[src/rtl/alu_sequencer.sv]
// rtl/alu_sequencer.sv - microsequencer stepping a 16-bit single-operand alu through a stored opcode program

module alu (
    input  logic [2:0]  op,
    input  logic [15:0] a,
    output logic [15:0] y
);
    always_comb begin
        y = a;
        case (op)
            3'b000: y = a + 16'h0001;
            3'b001: y = a - 16'h0001;
            3'b010: y = ~a;
            3'b011: y = a & 16'h0FFF;
            3'b100: y = {a[14:0], 1'b0};
            3'b101: y = {1'b0, a[15:1]};
            3'b110: y = a | 16'h00FF;
            3'b111: y = 16'h0000;
            default: y = a;
        endcase
    end
endmodule

module alu_sequencer #(
    parameter int PROG_DEPTH = 8,
    localparam int AW = $clog2(PROG_DEPTH)
) (
    input  logic          clk,
    input  logic          rst,
    input  logic          prog_we,
    input  logic [AW-1:0] prog_addr,
    input  logic [2:0]    prog_opcode,
    input  logic [AW:0]   prog_len,
    input  logic          start,
    input  logic [15:0]   operand,
    input  logic          abort,
    output logic          busy,
    output logic          done,
    output logic [15:0]   result,
    output logic          zero_flag
);
    typedef enum logic {IDLE, RUN} state_t;

    localparam logic [AW:0]   DEPTH_L = (AW + 1)'(PROG_DEPTH);
    localparam logic [AW:0]   LEN_ONE = (AW + 1)'(1);
    localparam logic [AW-1:0] PC_ONE  = AW'(1);

    state_t        state_q, state_d;
    logic [2:0]    mem [PROG_DEPTH];
    logic [15:0]   acc;
    logic [AW-1:0] pc;
    logic [AW:0]   len;
    logic [AW:0]   len_sat;
    logic [15:0]   alu_y;
    logic          accept;
    logic          last_step;
    logic          finish_run;
    logic          finish_empty;

    alu u_alu (
        .op (mem[pc]),
        .a  (acc),
        .y  (alu_y)
    );

    assign len_sat = (prog_len > DEPTH_L) ? DEPTH_L : prog_len;

    always_ff @(posedge clk) begin
        if (rst) state_q <= IDLE;
        else     state_q <= state_d;
    end

    always_comb begin
        state_d = state_q;
        case (state_q)
            IDLE: if (start && len_sat != '0) state_d = RUN;
            RUN:  if (abort || last_step) state_d = IDLE;
            default: state_d = IDLE;
        endcase
    end

    always_comb begin
        busy         = (state_q == RUN);
        accept       = (state_q == IDLE) && start;
        last_step    = ({1'b0, pc} == len - LEN_ONE);
        finish_run   = busy && !abort && last_step;
        finish_empty = accept && (len_sat == '0);
    end

    always_ff @(posedge clk) begin
        if (rst) begin
            acc       <= '0;
            pc        <= '0;
            len       <= '0;
            result    <= '0;
            zero_flag <= 1'b0;
            done      <= 1'b0;
            for (int i = 0; i < PROG_DEPTH; i++) mem[i] <= 3'b000;
        end else begin
            done <= 1'b0;
            // program is locked while a run is in flight
            if (prog_we && !busy) mem[prog_addr] <= prog_opcode;
            if (accept) begin
                acc <= operand;
                pc  <= '0;
                len <= len_sat;
            end
            if (finish_empty) begin
                result    <= operand;
                zero_flag <= (operand == 16'h0000);
                done      <= 1'b1;
            end
            if (busy && !abort) begin
                acc <= alu_y;
                pc  <= pc + PC_ONE;
            end
            if (finish_run) begin
                result    <= alu_y;
                zero_flag <= (alu_y == 16'h0000);
                done      <= 1'b1;
            end
        end
    end
endmodule

[config.mk]
export PLATFORM = ihp-sg13g2
export DESIGN_NAME = alu_sequencer
export DESIGN_NICKNAME = d
export VERILOG_FILES = /design/src/rtl/alu_sequencer.sv
export SDC_FILE = /design/constraint.sdc
export NUM_CORES = 1
export LEC_CHECK = 0
export CORE_MARGIN = 22
export CORE_UTILIZATION = 64
export DETAILED_ROUTE_END_ITERATION = 12
export DONT_BUFFER_PORTS = 1
export GPL_TIMING_DRIVEN = 0
export PLACE_DENSITY_LB_ADDON = 0.15
export SYNTH_ARGS = -nofsm -noshare
export SYNTH_HDL_FRONTEND = slang
export SYNTH_SLANG_ARGS = --single-unit
export TNS_END_PERCENT = 20
[constraint.sdc]
create_clock -name clk -period 2.35 [get_ports clk]
set_input_delay 0.1175 -clock clk [delete_from_list [all_inputs] [get_ports clk]]
set_output_delay 0.1175 -clock clk [all_outputs]
set_load 0.005 [all_outputs]
==> out/metrics.csv, run 1 <==
metric,value,unit
"Area growth, synth to finish",17.36,%
CP max-delay cell,or4_1,
yosys warns,1,
share of layout cells above drive strength 1,0.06957,
placed cell count,750,
PwrDens,263.2,nW/um2
Final Hold Viols,0,
CP endpoint kind,register,
Vias/cell,6.889,
CP max stage delay,0.23,ns
WP depth,15,
actual slew at the worst max-slew pin,0.4314,ns
core area,14170,um2
"critical path, cell by cell",buf_16 > mux4_1 > mux2_1 > buf_4 > buf_4 > buf_1 > buf_4 > buf_1 > o21ai_1 > a21oi_1 > a221oi_1 > buf_2 > nand4_1 > or4_1 > o21ai_1,
Syn Area/Cell,14.75,um2
"Req. time, crit path",2.55,ns
vias in the first global route,5221,
port buffer count,0,
FF-to-FF End,zero_flag$_SDFFE_PP0P_,
Worst Path Arrival,2.44,ns
die width,165.1,um
"Cell Count, Final, Fillers Out",805,
crit path time final,2.243,ns
Final nets,827,
cell mode on critical path,buf_4,
initial core utilization,0.6621,
Startpoint Class,register,
Clock Sinks,69,
status,"finished, violations left",
r2r setup slk,0.11,ns
routed length on Metal3,9759,um
Final period util,0.9544,
register area share after synthesis,0.3602,
Worst VDD drop,4.350,mV
DRT Pass-1 Iters,4,
Peak Freq,445.8,MHz
#FFs+latches synth,69,
Top Ports,50,
critical path class,reg -> reg,
critical path's top delay family,buffers and inverters,
leakage power total,263.7,nW
synthesized area,9384,um2
largest net degree at the start of global routing,17,
GP Congestion,0.5158,
worst reg2reg path depth,15,
number of max-cap violations,0,
DR iter-0 viols,605,
final core utilization,0.7770,
failing checks,fanout limit,
H-tree depth,4,
post-route antenna net violation count,0,
first-pass GRT wire length,36400,um
Fin Clk Skew,0.005465,ns
final setup violation count,0,
GR Overflow Total,0,
total track usage,0.1208,
relative slew slack,0.8279,
DR DRC count,0,
Synth Instances,636,
critical path buffer and inverter count,7,
initial antenna violation count,0,
CTS tree,built,
Die H,165.1,um
Total Wirelength,23770,um
CP Max Fanout,8,
"CTS clk-pin slew, worst paths",0.03,ns
max-fanout violation count,1,
Avg WL per Cell,29.53,um
dpl hpwl,18380,um
via count,5546,
final slew viol count,0,
die area,27250,um2
clock tree buffer depth,2,
# Taps,0,
Inserted Diodes,0,
Rows,31,
DRT Metal2 WL,10970,um
Worst-Skew Late Latency,0.33,ns
HP Class,in -> reg,
post-synth cell types,35,
Setup crit end,zero_flag$_SDFFE_PP0P_,
CTS buffer count,17,
wire length on Metal4,2838,um
clk root buf,buf_4,
## how the worst min path moves through the flow
stage | slack [ns] | endpoint | cells after the start | startpoint
2_1_floorplan | 0.22 | len[3]$_SDFFE_PP0P_ | 2 | prog_len[3]
3_3_place_gp | 0.23 | len[3]$_SDFFE_PP0P_ | 2 | prog_len[3]
3_5_place_dp | 0.23 | len[3]$_SDFFE_PP0P_ | 2 | prog_len[3]
4_1_cts | 0.005 | acc[2]$_SDFFE_PP0P_ | 4 | operand[2]
5_1_grt | 0.005 | acc[15]$_SDFFE_PP0P_ | 3 | operand[15]
6_report | 0.02 | acc[15]$_SDFFE_PP0P_ | 3 | operand[15]
## kinds of logic (layout without fill, tap and decap cells)
| group | Yosys count | after routing | synth area share |
|---|---|---|---|
| other | 1 | 69 | 0.0007734 |
| and+or+nand+nor | 302 | 302 | 0.2962 |
| buffers and inverters | 77 | 178 | 0.08121 |
| muxes | 50 | 50 | 0.1094 |
| AOI/OAI and AO/OA | 125 | 125 | 0.1336 |
| DFF | 69 | 69 | 0.3602 |
| xor gates and xnor gates | 12 | 12 | 0.01856 |
## per-stage QoR
stage | hold slack, ns | total power (W) | setup TNS [ns] | setup WS (ns) | area, um2
final | 0.01816 | 0.002899 | 0 | 0.1071 | 11010
after global routing | 0.004952 | 0.002984 | -0.001718 | -0.001718 | 11010
after CTS | 0.005119 | 0.002876 | 0 | 0.004966 | 10900
after detailed placement | 0.2311 | 0.001987 | -0.1086 | -0.1086 | 10210
after global placement | 0.2318 | 0.001959 | 0 | 0.2875 | 9878
after floorplan | 0.2233 | 0.001890 | 0 | 0.5865 | 9878
## synthesized netlist by cell type
cell	n	area, um2
dfrbpq_1	69	3380
nand2_1	63	457.2
o21ai_1	51	462.7
nor2_1	49	355.6
mux2_1	44	798.3
a21oi_1	40	362.9
buf_1	39	283.0
nand2b_1	34	308.4
nor2b_1	33	299.4
nand3_1	17	154.2
nand4_1	17	185.1
nand3b_1	16	203.2
a22oi_1	15	162.7
a221oi_1	13	188.7
nor3_1	13	117.9
and3_1	11	139.7
buf_4	11	159.7
inv_1	11	59.88
nor4_1	11	119.8
and2_1	10	90.72
buf_2	10	90.72
or2_1	9	81.65
xnor2_1	8	116.1
a21o_1	6	76.20
and4_1	6	87.09
mux4_1	6	228.6
or4_1	6	87.09
or3_1	5	63.50
xor2_1	4	58.06
buf_8	3	70.76
buf_16	2	90.72
inv_2	1	7.258
nor2b_2	1	12.70
nor3_2	1	16.33
tiehi	1	7.258
## where the power goes
part / internal (W) / total (W) / switching (W)
Sequential: 0.00163 / 0.00165 / 0.0000169
Clock: 0.000527 / 0.000881 / 0.000354
Combinational: 0.000154 / 0.000369 / 0.000215
## repair_timing
action,CTS,global route
setup buffers,1,12
setup endpoints to repair,1,4
hold endpoints to repair,13,1
hold buffers,13,1
pin swaps,2,8
gates resized for setup,2,3
## cell usage in the layout (no fill, tap or decap), types with 22 or more instances in the layout
| cell | instances |
|---|---|
| o21ai_1 | 51 |
| nand2b_1 | 34 |
| a21oi_1 | 40 |
| tiehi | 69 |
| nor2b_1 | 33 |
| dfrbpq_1 | 69 |
| nor2_1 | 49 |
| inv_1 | 22 |
| nand2_1 | 63 |
| buf_1 | 89 |
| mux2_1 | 44 |
## flip-flops by register name, indices dropped and copies added, names as in the netlist, named ones only
register,cells
busy,1
acc,16
mem,24
len,4
result,16
pc,3
zero_flag,1
done,1
## area by class of cell
cell class,count,area (um2)
clock inverter,11,59.88
tie,69,500.8
timing repair buffer,73,673.1
fill,623,3161
buffer,65,694.9
inverter,12,67.13
sequential,69,3380
clock buffer,17,391.9
multi-input combinational,489,5245
## tightest hold or removal path, cell delays in order
cell	delay (ns)
a21oi_1	0.06
mux2_1	0.10
nor2_1	0.03
## per-layer routing
metal,share of wire,track usage,vias up
Metal5,0.0085,0,-
Metal1,-,-,2557
Metal4,0.12,0.01107,28
Metal3,0.41,0.1801,457
Metal2,0.46,0.3088,2504
Note: power is estimated with default switching activity, not from simulation.
==> inputs of run 2 (changes only) <==
--- a/config.mk
+++ b/config.mk
@@ -5,6 +5,7 @@
 export SDC_FILE = /design/constraint.sdc
 export NUM_CORES = 1
 export LEC_CHECK = 0
+export ABC_AREA = 1
 export CORE_MARGIN = 22
 export CORE_UTILIZATION = 64
 export DETAILED_ROUTE_END_ITERATION = 12
==> constraint.sdc (replaced) <==
create_clock -name clk -period 2.35 [get_ports clk]
set_input_delay 0.1175 -clock clk [delete_from_list [all_inputs] [get_ports clk]]
set_output_delay 0.1175 -clock clk [all_outputs]
set_load 0.05 [all_outputs]
==> run 2 against run 1 <==
Compared with the run above: the flow finishes with violations (fanout limit, setup timing); via count shrank 3.4%; die area down 6.1%; critical path type unchanged; largest power group unchanged; synthesized area down 8.2%; register-to-register slack lost 0.53 ns; hold slack better by 0.0060 ns.
==> out/metrics.csv, run 2 <==
metric,value,unit
placed instance area,9273,um2
H-tree depth,4,
Finished Cell Area,10400,um2
failing checks,"fanout limit, setup timing",
post-synthesis compound-gate area fraction,0.1876,
status,"finished, violations left",
unrepaired setup endpoints after global routing,yes,
cell mode on critical path,nand2_2,
Avg WL per Cell,26.86,um
cell accounting for the most synthesized area,dfrbpq_1,
dpl hpwl,16220,um
first-pass GRT wire length,34400,um
initial core utilization,0.6566,
leakage power total,231.1,nW
Clock Sinks,69,
routing usage on Metal3,0.1806,
wire length on Metal4,2378,um
CTS tree,built,
Syn Area/Cell,12.89,um2
Clock power frac,0.308,
"Area growth, synth to finish",20.79,%
Metal2 Use GR,0.2928,
Worst Path Arrival,2.98,ns
PwrDens,274.4,nW/um2
placed cell count,759,
crit path time final,2.772,ns
setup ws final,-0.4217,ns
DR iter-0 viols,686,
number of max-cap violations,0,
TNS Setup,-3.183,ns
busiest grt layer,Metal2,
Internal Pwr Total,0.002270,W
post-synth cell types,34,
DR DRC count,0,
largest registers,"mem x24, acc x16, result x16",
main combinational cell family by area after synthesis,simple AND/OR/NAND/NOR gates,
Switching Fraction,0.2049,
GR Overflow Total,0,
Synth Instances,668,
CP endpoint kind,register,
Top Ports,50,
max reg flops,24,
Yosys top cell area share,0.3925,
Tot Pwr,0.002855,W
Vias/cell,6.438,
final core utilization,0.7931,
Final Hold Viols,0,
share of layout cells above drive strength 1,0.1190,
DRT Pass-1 Iters,5,
Final nets,854,
CP Max Fanout,8,
Reg power frac,0.584,
Comb power frac,0.108,
Fin Clk Skew,0.008507,ns
relative slew slack,0.8382,
Die H,160.0,um
die area,25600,um2
port buffer count,0,
routed length on Metal3,9673,um
grt Metal4 use,0.01222,
"Req. time, crit path",2.56,ns
yosys warns,1,
DRT Metal2 WL,10220,um
actual slew at the worst max-slew pin,0.4057,ns
clock tree buffer depth,2,
HP Class,in -> reg,
"most common cell after layout, fill and taps aside",inv_1,
Peak Freq,360.8,MHz
Final period util,1.179,
largest net degree at the start of global routing,17,
XOR/XNOR Fraction of Synth Area,0.01517,
switching power,0.0005850,W
register area share after synthesis,0.3925,
synthesized area,8613,um2
ys flop type,dfrbpq_1,
vias in the first global route,5098,
r2r setup slk,-0.42,ns
most common cell in the netlist,nor2_1,
most common library cells after synthesis,"81 x nor2_1, 79 x nand2_1, 74 x o21ai_1",
Worst VDD drop,9.276,mV
final slew viol count,0,
Inserted Diodes,0,
GP Congestion,0.5285,
Biggest register,mem,
synth top area cells,"dfrbpq_1 39%, o21ai_1 7.8%, nor2_1 6.8%",
"Cell Count, Final, Fillers Out",832,
CTS buffer count,17,
die width,160.0,um
most frequent cells in the layout,"83 x inv_1, 75 x buf_1, 74 x o21ai_1",
post-route antenna net violation count,0,
critical path class,reg -> reg,
Rows,30,
# Taps,0,
Total Wirelength,22350,um
via count,5356,
core area,13120,um2
#FFs+latches synth,69,
initial antenna violation count,0,
CP max-delay cell,dfrbpq_2,
total track usage,0.1177,
max-fanout violation count,1,
CP max stage delay,0.20,ns
Startpoint Class,register,
final setup violation count,13,
simple-gate share of the synthesized area,0.3011,
Worst-Skew Late Latency,0.34,ns
clk root buf,buf_4,
"CTS clk-pin slew, worst paths",0.03,ns
post-synthesis mux area share,0.002107,
[run 2: cells by family (layout without fill, tap and decap cells)]
group,count (synthesis),in the layout
flip-flops,69,69
AO/OA/AOI/OAI,162,162
buffers and inverters,119,215
other,1,69
AND/OR/NAND/NOR,307,307
XOR/XNOR,9,9
multiplexers,1,1
[run 2: routing by layer]
metal / vias up / part of all wire
Metal1: 2543 / -
Metal2: 2400 / 0.46
Metal3: 397 / 0.43
Metal4: 16 / 0.11
Metal5: - / 0.0036
[run 2: worst paths after layout]
check,start,to,depth (start not counted)
max,register,zero_flag$_SDFFE_PP0P_,30
min,operand[3],result[3]$_SDFFE_PP0P_,4
max reg2reg,register,zero_flag$_SDFFE_PP0P_,30
min reg2reg,mem[1][2]$_SDFFCE_PN0P_,mem[1][2]$_SDFFCE_PN0P_,2
[run 2: metrics by stage]
stage,hold slack (ns),setup slack [ns]
floorplan,0.2407,0.1189
global placement,0.2450,-0.2584
detailed placement,0.2553,-0.5392
CTS,0.01149,-0.3240
global route,0.02113,-0.5691
finish,0.02417,-0.4217
[run 2: area by class of cell]
type	instances	area, um2
Multi-Input combinational cell	479	4474
Sequential cell	69	3384
Fill cell	584	2714
Timing Repair Buffer	68	723.9
Tie cell	69	500.8
Inverter	79	464.5
Buffer	40	404.6
Clock buffer	17	391.9
Clock inverter	11	59.88
[run 2: power by group through the flow]
stage	Combinational (W)	Clock, W	Sequential [W]
finish	0.000308	0.000881	0.00167
global route	0.000334	0.000935	0.00167
global placement	0.000230	0	0.00168
detailed placement	0.000248	0	0.00168
CTS	0.000284	0.000888	0.00167
floorplan	0.000185	0	0.00167
[run 2: critical path: cells and delay by family, from the launching register on]
kind,cells,cell delay [ns]
flops,1,0.20
simple gates,22,1.78
buf+inv,5,0.42
compound gates,3,0.24
[run 2: repair_timing]
item	4_1_cts	5_1_grt
hold buffers	18	0
gates resized for setup	28	13
setup buffers	19	8
setup endpoints to repair	22	25
pin swaps	22	13
endpoints found under the hold margin	21	0
